[config.mk]
export PLATFORM = asap7
export DESIGN_NAME = branch_checkpoint_queue
export DESIGN_NICKNAME = d
export VERILOG_FILES = /design/src/rtl/bp_pkg.sv /design/src/rtl/branch_checkpoint_queue.sv
export SDC_FILE = /design/constraint.sdc
export NUM_CORES = 1
export LEC_CHECK = 0
export BUFFER_PORTS_ARGS = -buffer_cell BUFx4_ASAP7_75t_R
export CAP_MARGIN = 20
export CELL_PAD_IN_SITES_DETAIL_PLACEMENT = 0
export CELL_PAD_IN_SITES_GLOBAL_PLACEMENT = 2
export CORE_UTILIZATION = 38
export CORNER = TC
export DETAILED_ROUTE_END_ITERATION = 8
export PLACE_DENSITY = 0.8
export SYNTH_ARGS = -nofsm -noshare
export SYNTH_HDL_FRONTEND = slang
export SYNTH_SLANG_ARGS = --single-unit
export TNS_END_PERCENT = 50
[constraint.sdc]
# times in ps, capacitances in fF
create_clock -name clock -period 628 [get_ports clock]
set_input_delay 62.8 -clock clock [delete_from_list [all_inputs] [get_ports clock]]
set_output_delay 62.8 -clock clock [all_outputs]
set_load 2 [all_outputs]
[src/rtl/bp_pkg.sv]
`default_nettype none
// ============================================================================
// Module      : bp_pkg
// Description : Shared types and helpers for the branch checkpoint queue.
// Revision    : 1.0 - initial release
// ============================================================================
package bp_pkg;

    localparam int HISTORY_BITS_DEFAULT = 8;
    localparam int PC_STEP              = 4;

    // ghr is stored at the predictor's fixed history width.
    typedef struct packed {
        logic [31:0]                     pc;
        logic                            pred_taken;
        logic [31:0]                     pred_target;
        logic [HISTORY_BITS_DEFAULT-1:0] ghr;
    } bp_checkpoint_t;

    // True when tag was allocated after ref_tag, ages measured from head (mod depth).
    function automatic logic is_younger(input int tag, input int ref_tag,
                                        input int head, input int depth);
        int tag_age;
        int ref_age;
        tag_age = (tag - head) & (depth - 1);
        ref_age = (ref_tag - head) & (depth - 1);
        return tag_age > ref_age;
    endfunction

endpackage
`default_nettype wire

[src/rtl/branch_checkpoint_queue.sv]
`default_nettype none
// ============================================================================
// Module      : branch_checkpoint_queue
// Description : Records predicted branches at fetch, checks them at resolve,
//               trains/recovers the predictor and squashes wrong-path entries.
// Revision    : 1.0 - initial release
// ============================================================================
module branch_checkpoint_queue
    import bp_pkg::*;
#(
    parameter int  DEPTH        = 8,
    parameter int  HISTORY_BITS = HISTORY_BITS_DEFAULT,
    localparam int TAG_BITS     = $clog2(DEPTH)
) (
    input  logic                    clock,
    input  logic                    reset,

    input  logic                    alloc_valid,
    input  logic [31:0]             alloc_pc,
    input  logic                    alloc_pred_taken,
    input  logic [31:0]             alloc_pred_target,
    input  logic [HISTORY_BITS-1:0] alloc_ghr,
    output logic                    alloc_ready,
    output logic [TAG_BITS-1:0]     alloc_tag,

    input  logic                    resolve_valid,
    input  logic [TAG_BITS-1:0]     resolve_tag,
    input  logic                    resolve_taken,
    input  logic [31:0]             resolve_target,

    output logic                    update_en,
    output logic [31:0]             update_pc,
    output logic                    update_taken,
    output logic [31:0]             update_target,
    output logic                    mispredict,
    output logic [HISTORY_BITS-1:0] recover_ghr,
    output logic [TAG_BITS:0]       count
);

    localparam int                    c_ptr_bits = TAG_BITS + 1;
    localparam logic [c_ptr_bits-1:0] c_ptr_one  = c_ptr_bits'(1);

    logic [c_ptr_bits-1:0] r_head;
    logic [c_ptr_bits-1:0] r_tail;
    logic [DEPTH-1:0]      r_valid;
    logic [DEPTH-1:0]      r_done;
    bp_checkpoint_t        r_entry [DEPTH];

    logic [TAG_BITS-1:0]   w_head_idx;
    logic [TAG_BITS-1:0]   w_tail_idx;
    logic [TAG_BITS-1:0]   w_res_dist;
    logic [c_ptr_bits-1:0] w_squash_tail;
    logic                  w_full;
    logic                  w_empty;
    logic                  w_resolve_ok;
    logic                  w_mispredict_now;
    logic                  w_alloc_fire;
    logic                  w_retire;
    logic [DEPTH-1:0]      w_squash;
    logic [DEPTH-1:0]      w_valid_next;
    logic [DEPTH-1:0]      w_done_next;
    bp_checkpoint_t        w_res_entry;
    bp_checkpoint_t        w_alloc_entry;

    assign w_head_idx = r_head[TAG_BITS-1:0];
    assign w_tail_idx = r_tail[TAG_BITS-1:0];
    assign w_empty    = (r_head == r_tail);
    assign w_full     = (w_head_idx == w_tail_idx) && (r_head[TAG_BITS] != r_tail[TAG_BITS]);

    assign w_res_entry      = r_entry[resolve_tag];
    assign w_resolve_ok     = resolve_valid && r_valid[resolve_tag] && !r_done[resolve_tag];
    assign w_mispredict_now = w_resolve_ok &&
                              ((resolve_taken != w_res_entry.pred_taken) ||
                               (resolve_taken && (resolve_target != w_res_entry.pred_target)));

    assign alloc_ready  = !w_full && !w_mispredict_now;
    assign alloc_tag    = w_tail_idx;
    assign count        = r_tail - r_head;
    assign w_alloc_fire = alloc_valid && alloc_ready;
    assign w_retire     = !w_empty && r_valid[w_head_idx] && r_done[w_head_idx];

    // New tail sits just past the mispredicting entry; adding its age to head
    // yields the correct wrap bit.
    assign w_res_dist    = resolve_tag - w_head_idx;
    assign w_squash_tail = r_head + {1'b0, w_res_dist} + c_ptr_one;

    always_comb begin
        w_alloc_entry             = '0;
        w_alloc_entry.pc          = alloc_pc;
        w_alloc_entry.pred_taken  = alloc_pred_taken;
        w_alloc_entry.pred_target = alloc_pred_target;
        w_alloc_entry.ghr         = HISTORY_BITS_DEFAULT'(alloc_ghr);
    end

    always_comb begin
        w_squash = '0;
        for (int i = 0; i < DEPTH; i++) begin
            w_squash[i] = w_mispredict_now &&
                          is_younger(i, int'(resolve_tag), int'(w_head_idx), DEPTH);
        end
    end

    always_comb begin
        w_valid_next = r_valid & ~w_squash;
        w_done_next  = r_done & ~w_squash;
        if (w_retire) begin
            w_valid_next[w_head_idx] = 1'b0;
            w_done_next[w_head_idx]  = 1'b0;
        end
        if (w_resolve_ok) begin
            w_done_next[resolve_tag] = 1'b1;
        end
        if (w_alloc_fire) begin
            w_valid_next[w_tail_idx] = 1'b1;
            w_done_next[w_tail_idx]  = 1'b0;
        end
    end

    always_ff @(posedge clock) begin
        if (reset) begin
            r_head  <= '0;
            r_tail  <= '0;
            r_valid <= '0;
            r_done  <= '0;
        end else begin
            r_valid <= w_valid_next;
            r_done  <= w_done_next;
            if (w_retire) begin
                r_head <= r_head + c_ptr_one;
            end
            if (w_mispredict_now) begin
                r_tail <= w_squash_tail;
            end else if (w_alloc_fire) begin
                r_tail <= r_tail + c_ptr_one;
            end
        end
    end

    // Payload is qualified by r_valid, so it needs no reset.
    always_ff @(posedge clock) begin
        if (w_alloc_fire) begin
            r_entry[w_tail_idx] <= w_alloc_entry;
        end
    end

    always_ff @(posedge clock) begin
        if (reset) begin
            update_en     <= 1'b0;
            mispredict    <= 1'b0;
            update_pc     <= '0;
            update_taken  <= 1'b0;
            update_target <= '0;
            recover_ghr   <= '0;
        end else begin
            update_en  <= w_resolve_ok;
            mispredict <= w_mispredict_now;
            if (w_resolve_ok) begin
                update_pc     <= w_res_entry.pc;
                update_taken  <= resolve_taken;
                update_target <= resolve_taken ? resolve_target
                                               : (w_res_entry.pc + 32'(PC_STEP));
                recover_ghr   <= HISTORY_BITS'(w_res_entry.ghr);
            end
        end
    end

endmodule
`default_nettype wire

# Word-level counts from Yosys, hierarchy flattened
# Memories as Yosys holds them, arrays and structs flattened.
# Index checks and enable logic that the tools add are counted.
# word_totals
regBits,99
mem_bits_rw,584
wordCells,106
mem_count,1
# classes
n_addsub,16
order_cmp,14
n_eq_ne,5
muxes,24
n_bitwise,10
n_reduce_logical,26
# memory_table
name,depth,width,rd,rd_clocked_by_memory_dff,write_ports,line_no,text
r_entry,8,73,1,0,1,branch_checkpoint_queue.sv:47,bp_checkpoint_t r_entry [DEPTH];
# ops
op,n
AND 8 bit,5
2-to-1 mux 8 bit,5
"adder 32 x 3 -> 32 bit, second input constant",1
2-to-1 mux 32 bit,1
!= test 32 bit,1
greater-than comparator 3 bit,8
NOT 8 bit,3
logical AND 1 bit,20
bitwise OR 8 bit,2
"adder 4 x 1 -> 4 bit, second input constant",3
binary-select mux 1 bit (select 3 bit),4
"less-than comparator 3 x 4 -> 1 bit, second input constant",3
"subtractor 3 bit, first input constant",4
demux 1 bit (select 3 bit),3
">= comparator 3 x 1 -> 1 bit, second input constant",3
2-to-1 mux 1 bit,9
2-to-1 mux 4 bit,2
"subtractor 1 x 3 -> 3 bit, first input constant",2
"subtractor 2 x 3 -> 3 bit, first input constant",2
subtractor 3 bit,2
adder 4 x 3 -> 4 bit,1
== test 4 bit,1
zero test 1 bit,4
subtractor 4 bit,1
other kinds (4),5

# Logic depth before layout (Yosys ltp)
# Gate-level depths: netlist of run 1.
# depth
ltp_word,14
depth_mapped,21
mapped_depth_nobuf,11

# Worst setup path after synthesis of run 1
# Ideal clock, no wire load.
# synth_timing
path_kind,in2reg
startpoint,in resolve_tag[0]
endpoint,reg r_done[5]
setup_ps,20.2
t_arrival_ps,588.8
slack_ps,19.0
cell_stages,19
n_path_buf,10
cell_sequence,BUFx6f -> BUFx6f -> BUFx6f -> BUFx6f -> BUFx6f -> BUFx4f -> BUFx3 -> BUFx3 -> BUFx2 -> BUFx2 -> NOR2x1 -> FAx1 -> XNOR2x2 -> XNOR2x2 -> INVx1 -> MAJx2 -> NAND2x1 -> OA211x2 -> OA211x2
# synth_between
elab_chain_len,14
word_cells_on_any_way,32
cone_classes,add/sub (1); order compare (3); eq/ne (2); mux (9); bitwise (5); reduce/logical (11); memory (1)
# synth_rtl
element,line_no,text
from (decl),branch_checkpoint_queue.sv:27,"input logic [TAG_BITS-1:0] resolve_tag,"
memory (8 x 73 bit) or binary-select mux 1 bit (select 3 bit) (tied branches),--,
!= test 32 bit or 2-to-1 mux 1 bit (tied branches),"branch_checkpoint_queue.sv:74, branch_checkpoint_queue.sv:71",
"logical AND 1 bit, or another cell as far along",branch_checkpoint_queue.sv:74,(resolve_taken && (resolve_target != w_res_entry.pred_target)));
logical OR 1 bit or logical AND 1 bit (tied branches),"branch_checkpoint_queue.sv:73, branch_checkpoint_queue.sv:71",
logical AND 1 bit,branch_checkpoint_queue.sv:72,assign w_mispredict_now = w_resolve_ok &&
logical AND 1 bit,branch_checkpoint_queue.sv:98,w_squash[i] = w_mispredict_now &&
NOT 8 bit,branch_checkpoint_queue.sv:105,w_done_next = r_done & ~w_squash;
AND 8 bit,branch_checkpoint_queue.sv:105,
AND 8 bit (no source line),--,
2-to-1 mux 8 bit,branch_checkpoint_queue.sv:106,if (w_retire) begin
bitwise OR 8 bit (no source line),--,
2-to-1 mux 8 bit,branch_checkpoint_queue.sv:110,if (w_resolve_ok) begin
AND 8 bit (no source line),--,
2-to-1 mux 8 bit (*),branch_checkpoint_queue.sv:113,if (w_alloc_fire) begin
to (signal assigned),branch_checkpoint_queue.sv:127,r_done <= w_done_next;
to (decl),branch_checkpoint_queue.sv:46,logic [DEPTH-1:0] r_done;
# Mark *: on every way between the ends. The rest lies on a longest branch, timed or not. The select of a mux whose other input is x is not followed.
# A chain may end at the register's enable or synchronous reset.

# Worst setup path after layout of run 1
# layout_timing
startpoint,in resolve_tag[0]
endpoint,out alloc_ready
# layout_between
elab_chain_len,7
word_cells_on_any_way,15
cone_classes,eq/ne (2); mux (4); reduce/logical (8); memory (1)
# layout_rtl
element,line_no,text
memory (8 x 73 bit) or binary-select mux 1 bit (select 3 bit) (tied branches),--,
!= test 32 bit or 2-to-1 mux 1 bit (tied branches),"branch_checkpoint_queue.sv:74, branch_checkpoint_queue.sv:71",
"logical AND 1 bit, or another cell as far along",branch_checkpoint_queue.sv:74,
logical OR 1 bit or logical AND 1 bit (tied branches),"branch_checkpoint_queue.sv:73, branch_checkpoint_queue.sv:71",
logical AND 1 bit (*),branch_checkpoint_queue.sv:72,
zero test 1 bit (*),branch_checkpoint_queue.sv:76,assign alloc_ready = !w_full && !w_mispredict_now;
logical AND 1 bit (*),branch_checkpoint_queue.sv:76,
to (decl),branch_checkpoint_queue.sv:23,"output logic alloc_ready,"
# Marks and branches as above.

==> impl_results.html, run 1 <==
<table>
<tr><th>Metric</th><th>Value</th></tr>
<tr><th colspan="2">Setup path</th></tr>
<tr><td>Critical path required time</td><td>565 ps</td></tr>
<tr><td>Kind of cell adding the most delay to the critical path</td><td>buffers and inverters</td></tr>
<tr><td>Crit. End Element</td><td>primary output</td></tr>
<tr><td>Crit path max-delay cell type</td><td>OR5x1_ASAP7_75t_R</td></tr>
<tr><td>Critical path arrival</td><td>553 ps</td></tr>
<tr><td>Max stage delay on crit path</td><td>59 ps</td></tr>
<tr><td>Launch point of the worst path</td><td>resolve_tag[0]</td></tr>
<tr><td>Worst Path Class, Setup</td><td>input pin to primary output</td></tr>
<tr><td>CP max FO</td><td>29</td></tr>
<tr><td>Most numerous cell on the critical path</td><td>OR5x1_ASAP7_75t_R</td></tr>
<tr><td>Reg-to-Reg Start</td><td>r_entry[7][23]</td></tr>
<tr><td>Cells traversed along the worst timing path</td><td>BUFx5, INVx4, BUFx3, OA211x2, OA21x2, OA31x2, AO211x2, OR5x1, OR5x1, BUFx6f, NAND2x1, AND2x2, BUFx4</td></tr>
<tr><td>Number of buffers and inverters on the critical path</td><td>5</td></tr>
<tr><td>Startpoint Class</td><td>input pin</td></tr>
<tr><th colspan="2">Floorplanning</th></tr>
<tr><td>Die height</td><td>37.3 um</td></tr>
<tr><td>Num rows</td><td>130</td></tr>
<tr><td>Num ports</td><td>196</td></tr>
<tr><td>Die outline area</td><td>0.00139 sq mm</td></tr>
<tr><td>Placeable core area</td><td>0.00124 sq mm</td></tr>
<tr><td>Starting Density</td><td>38.3%</td></tr>
<tr><td>Die Wd</td><td>37.3 um</td></tr>
<tr><th colspan="2">Timing</th></tr>
<tr><td>Final hold violation count</td><td>0</td></tr>
<tr><td>Number of pins with negative max-slew slack in the final report</td><td>0</td></tr>
<tr><td>Final number of setup-violating endpoints</td><td>0</td></tr>
<tr><td>Post-layout minimum cycle time</td><td>616 ps</td></tr>
<tr><td>Highest achievable clock rate</td><td>1620 MHz</td></tr>
<tr><td>RSZ-0062 raised after global routing</td><td>false</td></tr>
<tr><td>Fin Clk Skew</td><td>12.6 ps</td></tr>
<tr><td>Measured slew at the worst slew-check pin</td><td>177 ps</td></tr>
<tr><td>Post-route clock period utilization</td><td>98.0%</td></tr>
<tr><td>Remaining max-slew budget at the tightest pin</td><td>44.6%</td></tr>
<tr><td>Setup TNS after final layout</td><td>0 ps</td></tr>
<tr><th colspan="2">Clock network</th></tr>
<tr><td>Number of H-tree levels</td><td>2</td></tr>
<tr><td>CTS tree</td><td>done</td></tr>
<tr><td>Clock root cell</td><td>BUFx8_ASAP7_75t_R</td></tr>
<tr><td>Clock latency at the later pin of the worst-skew pair</td><td>102 ps</td></tr>
<tr><td>Clk sinks</td><td>683</td></tr>
<tr><td>Resized Gates After CTS</td><td>0</td></tr>
<tr><td>Total CTS buffers</td><td>40</td></tr>
<tr><td>Number of buffers on the longest clock path</td><td>3</td></tr>
<tr><td>Clock-pin slew on the worst setup and hold paths</td><td>18 ps</td></tr>
<tr><th colspan="2">Global routing</th></tr>
<tr><td>Global routing usage on M4</td><td>3.36%</td></tr>
<tr><td>Most used routing layer in global routing</td><td>M2</td></tr>
<tr><td>Vias in the first global route</td><td>28713</td></tr>
<tr><td>M3 routing resource usage after global routing</td><td>22.4%</td></tr>
<tr><td>Tot GR Track Use</td><td>11.5%</td></tr>
<tr><td>Overall overflow remaining after global route</td><td>0</td></tr>
<tr><td>Largest net degree at the start of global routing</td><td>88</td></tr>
<tr><td>M2 routing resource usage after global routing</td><td>28.2%</td></tr>
<tr><td>First-pass GRT wire length</td><td>19200 um</td></tr>
<tr><th colspan="2">Pwr</th></tr>
<tr><td>Overall power of the completed layout</td><td>0.00486 W</td></tr>
<tr><td>Peak supply drop</td><td>0.00269 V</td></tr>
<tr><td>Cell area power density</td><td>9300 mW/mm^2</td></tr>
<tr><td>Reported leakage power</td><td>487 nW</td></tr>
<tr><th colspan="2">Synthesis</th></tr>
<tr><td>Biggest area contributors in the synthesized netlist</td><td>DFFHQNx1_ASAP7_75t_R, OA21x2_ASAP7_75t_R, NAND2x1_ASAP7_75t_R</td></tr>
<tr><td>Unique masters post-synth</td><td>47</td></tr>
<tr><td>Instance count of the mapped netlist</td><td>3513</td></tr>
<tr><td>Mapped Nets</td><td>3630</td></tr>
<tr><td>Most numerous cell in the Yosys netlist</td><td>NAND2x1_ASAP7_75t_R</td></tr>
<tr><td>Portion of synthesized cell area occupied by the leading cell type</td><td>42.1%</td></tr>
<tr><td>Post-synthesis sequential area ratio</td><td>42.1%</td></tr>
<tr><td>Most common library cells after synthesis</td><td>NAND2x1_ASAP7_75t_R, DFFHQNx1_ASAP7_75t_R, OA21x2_ASAP7_75t_R</td></tr>
<tr><td>Yosys top cell by area</td><td>DFFHQNx1_ASAP7_75t_R</td></tr>
<tr><td>Yosys reg bits</td><td>683</td></tr>
<tr><td>Share of async-settable or async-resettable flops after synthesis</td><td>0%</td></tr>
<tr><td>Flip-flop cell with the highest count after synthesis</td><td>DFFHQNx1_ASAP7_75t_R</td></tr>
<tr><td>YS warnings</td><td>1</td></tr>
<tr><td>Average cell area after synthesis</td><td>0.135 sq um</td></tr>
<tr><td>Netlist area before placement</td><td>473 sq um</td></tr>
<tr><th colspan="2">Placement</th></tr>
<tr><td>Port bufs</td><td>195</td></tr>
<tr><td>Detailed Place HPWL</td><td>9680 um</td></tr>
<tr><td>RD Place Congestion</td><td>0.591</td></tr>
<tr><th colspan="2">Cells and area</th></tr>
<tr><td>End-of-flow core utilization</td><td>42.2%</td></tr>
<tr><td>Area overhead of the layout relative to synthesis</td><td>10.4%</td></tr>
<tr><td>Fraction of final layout cells sized beyond drive strength 1</td><td>42.9%</td></tr>
<tr><td>Fill count</td><td>6098</td></tr>
<tr><td>Fin nets</td><td>3848</td></tr>
<tr><td>Number of antenna repair diodes</td><td>0</td></tr>
<tr><th colspan="2">Route</th></tr>
<tr><td>Post-DRT Antenna Nets</td><td>0</td></tr>
<tr><td>DRC errors left</td><td>0</td></tr>
<tr><td>Detailed-router iteration count before antenna repair</td><td>4</td></tr>
<tr><td>Routed via count</td><td>33940</td></tr>
<tr><td>Drt via density</td><td>8.30</td></tr>
<tr><td>Drt total wl</td><td>13700 um</td></tr>
<tr><td>Average wire length per cell after detail routing</td><td>3.34 um</td></tr>
<tr><td>DR iter-0 viols</td><td>709</td></tr>
<tr><th colspan="2">Outcome</th></tr>
<tr><td>Outcome</td><td>finished, final reports clean</td></tr>
<tr><th colspan="2">Run</th></tr>
<tr><td>MaxCap Viol Count</td><td>0</td></tr>
<tr><th colspan="2">Min path</th></tr>
<tr><td>Path category of the worst min-delay check</td><td>input pin to flip-flop</td></tr>
<tr><td>Launch point of the worst hold path</td><td>resolve_target[2]</td></tr>
</table>
## metrics by stage
stage          worst slack, ps  hold slack (ps)  std cells  instance area [sq um]
2_1_floorplan             19.0             56.4       3513                    473
3_3_place_gp              5.40             58.8       3942                    500
3_5_place_dp             0.945             58.6       3942                    500
4_1_cts                   22.6             5.30       4087                    522
5_1_grt                   5.46             7.13       4087                    522
6_report                  12.3             14.5       4087                    522
## metal layers
layer	wire length (um)	part of all wire, %	up-vias
M4	1300	9.5	212
M5	331	2.4	2
M6	5	0.037	2
M7	6	0.044	-
M3	6350	46	1847
M1	-	-	12407
M2	5680	42	19470
## final timing paths
| kind | to | slack [ps] | cells past startpoint |
|---|---|---|---|
| worst max-delay path | alloc_ready | 12 | 13 |
| worst min register to register | update_target[1] | 59 | 1 |
| worst min-delay path | update_target[2] | 14 | 4 |
| worst max register to register | r_entry[3][27] | 70 | 12 |
## registers in the layout, indices dropped and copies added, names as in the netlist, 4 cells and up
name,flops
r_tail,4
recover_ghr,8
r_head,4
r_done,8
update_target,32
r_valid,8
r_entry,584
update_pc,32
## layout make-up
cell class	instances	area, sq um	area share [%]
clock inverters	7	0.875	0.168
clock buffers	65	16.1	3.08
repair buffers	447	45.6	8.74
multi-input cells	2337	241	46.2
inverters	222	9.80	1.88
flip-flops and latches	683	199	38.1
well taps	326	9.51	1.82
## worst register-to-register path: stages, from the launching register on
cell,delay [ps]
DFFHQNx1_ASAP7_75t_R,59
AND2x2_ASAP7_75t_R,27
AO21x1_ASAP7_75t_R,24
OA222x2_ASAP7_75t_R,35
OA211x2_ASAP7_75t_R,37
OR5x1_ASAP7_75t_R,47
OR4x1_ASAP7_75t_R,39
OR5x1_ASAP7_75t_R,58
BUFx6f_ASAP7_75t_R,31
AO21x2_ASAP7_75t_R,43
BUFx24_ASAP7_75t_R,38
AND2x2_ASAP7_75t_R,93
AO21x1_ASAP7_75t_R,22
## power breakdown
group	switching, W	total [W]	leakage (nW)	internal (W)
Combinational	0.000560	0.00144	310	0.000881
Sequential	0.000318	0.00241	152	0.00209
Clock	0.000475	0.00101	25.4	0.000533
## cell usage in the layout (no fill, tap or decap), drive strengths merged, types with 58 or more instances in the layout
| cell type | count |
|---|---|
| NAND2 | 700 |
| AND2 | 150 |
| OA211 | 129 |
| BUF | 512 |
| AO21 | 143 |
| DFFHQN | 683 |
| OA21 | 607 |
| OAI22 | 58 |
| INV | 228 |
| OR3 | 60 |
## logic make-up (layout without fill, tap and decap cells)
logic type,count (synthesis),in the layout,synth area share (%)
adders and majority gates,10,10,0.339
buffers and inverters,493,741,6.95
and+or+nand+nor,1108,1108,20.8
DFF,683,683,42.1
xor gates and xnor gates,36,36,1.22
AOI/OAI and AO/OA,1183,1183,28.6
## repair_timing
item,CTS,global route
endpoints found under the hold margin,573,0
hold buffers,73,0
setup buffers,0,0
(Power assumes the default switching activity.)
==> inputs of run 2 (changes only) <==
CTS_CLUSTER_DIAMETER = 8   (was default)
SETUP_SLACK_MARGIN = 30.0   (was default)
==> impl_results.html, run 2 (same netlist as run 1, synthesis figures left out) <==
<table>
<tr><th>Metric</th><th>Value</th></tr>
<tr><th colspan="2">Run</th></tr>
<tr><td>MaxCap Viol Count</td><td>0 (unchanged)</td></tr>
<tr><th colspan="2">Cells and area</th></tr>
<tr><td>Number of flip-flops in the largest register</td><td>584 (unchanged)</td></tr>
<tr><td>Registers with the most flip-flops</td><td>r_entry (584), update_pc (32), update_target (32)</td></tr>
<tr><td>Number of antenna repair diodes</td><td>0 (unchanged)</td></tr>
<tr><td>Fraction of final layout cells sized beyond drive strength 1</td><td>43.2% (+0.28 points)</td></tr>
<tr><td>Register name with the most flops</td><td>r_entry</td></tr>
<tr><td>Top library cells by usage in the layout, fill and taps aside</td><td>NAND2x1_ASAP7_75t_R, DFFHQNx1_ASAP7_75t_R, OA21x2_ASAP7_75t_R</td></tr>
<tr><td>Leading cell type in the layout, fill and taps excluded</td><td>NAND2x1_ASAP7_75t_R</td></tr>
<tr><td>Fin nets</td><td>3856 (+0.21%)</td></tr>
<tr><td>Area of all placed cells without fillers</td><td>529 sq um (+1.3%)</td></tr>
<tr><td>Fill count</td><td>6084 (-0.23%)</td></tr>
<tr><td>Area overhead of the layout relative to synthesis</td><td>11.8%</td></tr>
<tr><th colspan="2">Setup path</th></tr>
<tr><td>Crit path max-delay cell type</td><td>OA211x2_ASAP7_75t_R</td></tr>
<tr><td>Startpoint Class</td><td>input pin</td></tr>
<tr><td>Max stage delay on crit path</td><td>65 ps (+6 ps)</td></tr>
<tr><td>Critical path arrival</td><td>529 ps (-24 ps)</td></tr>
<tr><td>Kind of cell adding the most delay to the critical path</td><td>simple AND/OR/NAND/NOR gates</td></tr>
<tr><td>Critical path required time</td><td>565 ps (about the same)</td></tr>
<tr><td>Worst Path Class, Setup</td><td>input pin to primary output</td></tr>
<tr><td>CP max FO</td><td>52 (+79%)</td></tr>
<tr><td>Crit. End Element</td><td>primary output</td></tr>
<tr><td>Number of buffers and inverters on the critical path</td><td>4 (-1)</td></tr>
<tr><td>Cells traversed along the worst timing path</td><td>BUFx5, BUFx10, OA211x2, AO211x2, OA211x2, OR4x1, OR4x1, OR5x1, BUFx6f, NAND2x2, AND2x2, BUFx4</td></tr>
<tr><th colspan="2">Clock network</th></tr>
<tr><td>Number of buffers on the longest clock path</td><td>3 (unchanged)</td></tr>
<tr><td>Total CTS buffers</td><td>49 (+23%)</td></tr>
<tr><td>Clock-pin slew on the worst setup and hold paths</td><td>16 ps (-2 ps)</td></tr>
<tr><td>Clock latency at the later pin of the worst-skew pair</td><td>108 ps (+6 ps)</td></tr>
<tr><td>CTS tree</td><td>done</td></tr>
<tr><td>Number of H-tree levels</td><td>2 (unchanged)</td></tr>
<tr><td>Clk sinks</td><td>683 (unchanged)</td></tr>
<tr><td>Clock root cell</td><td>BUFx8_ASAP7_75t_R</td></tr>
<tr><th colspan="2">Timing</th></tr>
<tr><td>Number of pins with negative max-slew slack in the final report</td><td>0 (unchanged)</td></tr>
<tr><td>Post-layout minimum cycle time</td><td>592 ps (-23.7 ps)</td></tr>
<tr><td>Highest achievable clock rate</td><td>1690 MHz (+4.0%)</td></tr>
<tr><td>Setup TNS after final layout</td><td>0 ps (unchanged)</td></tr>
<tr><td>Fin Clk Skew</td><td>13.6 ps (+1.02 ps)</td></tr>
<tr><td>Final number of setup-violating endpoints</td><td>0 (unchanged)</td></tr>
<tr><td>Measured slew at the worst slew-check pin</td><td>221 ps (+44.0 ps)</td></tr>
<tr><td>RSZ-0062 raised after global routing</td><td>false</td></tr>
<tr><td>Final critical-path setup slack</td><td>36.0 ps (+23.7 ps)</td></tr>
<tr><td>Final hold violation count</td><td>0 (unchanged)</td></tr>
<tr><td>Post-route clock period utilization</td><td>94.3% (-3.8 points)</td></tr>
<tr><td>Remaining max-slew budget at the tightest pin</td><td>30.9% (-14 points)</td></tr>
<tr><th colspan="2">Route</th></tr>
<tr><td>Post-DRT Antenna Nets</td><td>0 (unchanged)</td></tr>
<tr><td>Detailed-router iteration count before antenna repair</td><td>5 (+1)</td></tr>
<tr><td>Drt via density</td><td>8.32 (+0.25%)</td></tr>
<tr><td>DRC errors left</td><td>0 (unchanged)</td></tr>
<tr><td>Routed via count</td><td>34165 (+0.66%)</td></tr>
<tr><td>Drt total wl</td><td>13800 um (+0.67%)</td></tr>
<tr><td>DR iter-0 viols</td><td>707 (-0.28%)</td></tr>
<tr><td>Average wire length per cell after detail routing</td><td>3.35 um (+0.26%)</td></tr>
<tr><th colspan="2">Floorplanning</th></tr>
<tr><td>Starting Density</td><td>38.3% (unchanged)</td></tr>
<tr><td>Die height</td><td>37.3 um (unchanged)</td></tr>
<tr><td>Placeable core area</td><td>0.00124 sq mm (unchanged)</td></tr>
<tr><td>Die outline area</td><td>0.00139 sq mm (unchanged)</td></tr>
<tr><td>Num ports</td><td>196 (unchanged)</td></tr>
<tr><td>Num rows</td><td>130 (unchanged)</td></tr>
<tr><td>Die Wd</td><td>37.3 um (unchanged)</td></tr>
<tr><th colspan="2">Outcome</th></tr>
<tr><td>Outcome</td><td>finished, final reports clean</td></tr>
<tr><th colspan="2">Pwr</th></tr>
<tr><td>Reported leakage power</td><td>497 nW (+1.9%)</td></tr>
<tr><td>Cell area power density</td><td>9590 mW/mm^2 (+3.1%)</td></tr>
<tr><td>Peak supply drop</td><td>0.00344 V (+28%)</td></tr>
<tr><td>Overall power of the completed layout</td><td>0.00507 W (+4.4%)</td></tr>
<tr><th colspan="2">Global routing</th></tr>
<tr><td>M2 routing resource usage after global routing</td><td>28.9% (+0.69 points)</td></tr>
<tr><td>Tot GR Track Use</td><td>11.5% (+0.063 points)</td></tr>
<tr><td>Overall overflow remaining after global route</td><td>0 (unchanged)</td></tr>
<tr><td>Largest net degree at the start of global routing</td><td>88 (unchanged)</td></tr>
<tr><td>Vias in the first global route</td><td>28679 (-0.12%)</td></tr>
<tr><td>Global routing usage on M4</td><td>3.21% (-0.16 points)</td></tr>
<tr><td>M3 routing resource usage after global routing</td><td>22.2% (-0.17 points)</td></tr>
<tr><td>Most used routing layer in global routing</td><td>M2</td></tr>
<tr><td>First-pass GRT wire length</td><td>19300 um (+0.46%)</td></tr>
<tr><th colspan="2">Placement</th></tr>
<tr><td>Area after DPL</td><td>500 sq um (about the same)</td></tr>
<tr><td>RD Place Congestion</td><td>0.596 (+0.85%)</td></tr>
<tr><td>Worst slack, placed</td><td>4.61 ps (+3.67 ps)</td></tr>
<tr><td>Detailed Place HPWL</td><td>9800 um (+1.2%)</td></tr>
<tr><td>Port bufs</td><td>195 (unchanged)</td></tr>
<tr><th colspan="2">Min path</th></tr>
<tr><td>Path category of the worst min-delay check</td><td>input pin to flip-flop</td></tr>
</table>
==> run 2: layer usage <==
layer	share of wire, %	wire [um]
M5	2.3	312
M6	0.022	3
M2	42	5810
M4	9.8	1350
M7	0	0
M3	46	6290
==> run 2: per-stage QoR <==
| stage | std cells | utilization (%) | hold WS [ps] |
|---|---|---|---|
| floorplan | 3513 | - | 56.4 |
| global placement | 3940 | 40.4 | 58.6 |
| detailed placement | 3940 | 40.4 | 57.9 |
| CTS | 4104 | 42.8 | 1.01 |
| global route | 4104 | 42.8 | 1.21 |
| finish | 4104 | 42.8 | 9.62 |
==> run 2: what timing repair did <==
| item | CTS | global route |
|---|---|---|
| gates resized for setup | 1 | 0 |
| setup buffers | 1 | 0 |
| endpoints found under the hold margin | 584 | 0 |
| endpoints found under the setup margin | 1 | 0 |
| hold buffers | 73 | 0 |
==> run 2: final cells by class <==
| cell class | instances | area (sq um) | share of cell area, % |
|---|---|---|---|
| Sequential cell | 683 | 199 | 37.7 |
| Inverter | 222 | 9.80 | 1.85 |
| Tap cell | 326 | 9.51 | 1.80 |
| Multi-Input combinational cell | 2337 | 241 | 45.6 |
| Clock inverter | 22 | 4.21 | 0.797 |
| Timing Repair Buffer | 446 | 45.8 | 8.66 |
| Clock buffer | 68 | 19.2 | 3.63 |
==> run 2: path summary, 6_finish.rpt <==
| path | from | end | slack (ps) | cells past startpoint |
|---|---|---|---|---|
| setup / recovery | resolve_tag[0] | alloc_ready | 36 | 12 |
| hold / removal | alloc_pred_target[18] | r_entry[4][26] | 10 | 3 |
| setup reg to reg | r_entry[7][23] | r_entry[5][57] | 62 | 13 |
| hold reg to reg | update_target[1] | update_target[1] | 58 | 1 |
==> run 2: worst reg2reg max path: stages, from the launching register on <==
cell and delay [ps]:
DFFHQNx1_ASAP7_75t_R 55, AND2x2_ASAP7_75t_R 26, AO21x1_ASAP7_75t_R 21, OA222x2_ASAP7_75t_R 39, OA211x2_ASAP7_75t_R 42, OR5x1_ASAP7_75t_R 50, OR4x1_ASAP7_75t_R 39, OR5x1_ASAP7_75t_R 52
BUFx6f_ASAP7_75t_R 23, BUFx3_ASAP7_75t_R 31, AO21x2_ASAP7_75t_R 64, BUFx3_ASAP7_75t_R 61, NAND2x1_ASAP7_75t_R 21, OA21x2_ASAP7_75t_R 23
==> run 2: report_power, final <==
part / total [W] / internal (W) / leakage [nW] / switching [W]
logic: 0.00144 / 0.000879 / 311 / 0.000565
clock network: 0.00121 / 0.000672 / 33.5 / 0.000541
registers: 0.00241 / 0.00209 / 152 / 0.000322
total: 0.00507 / 0.00364 / 497 / 0.00143
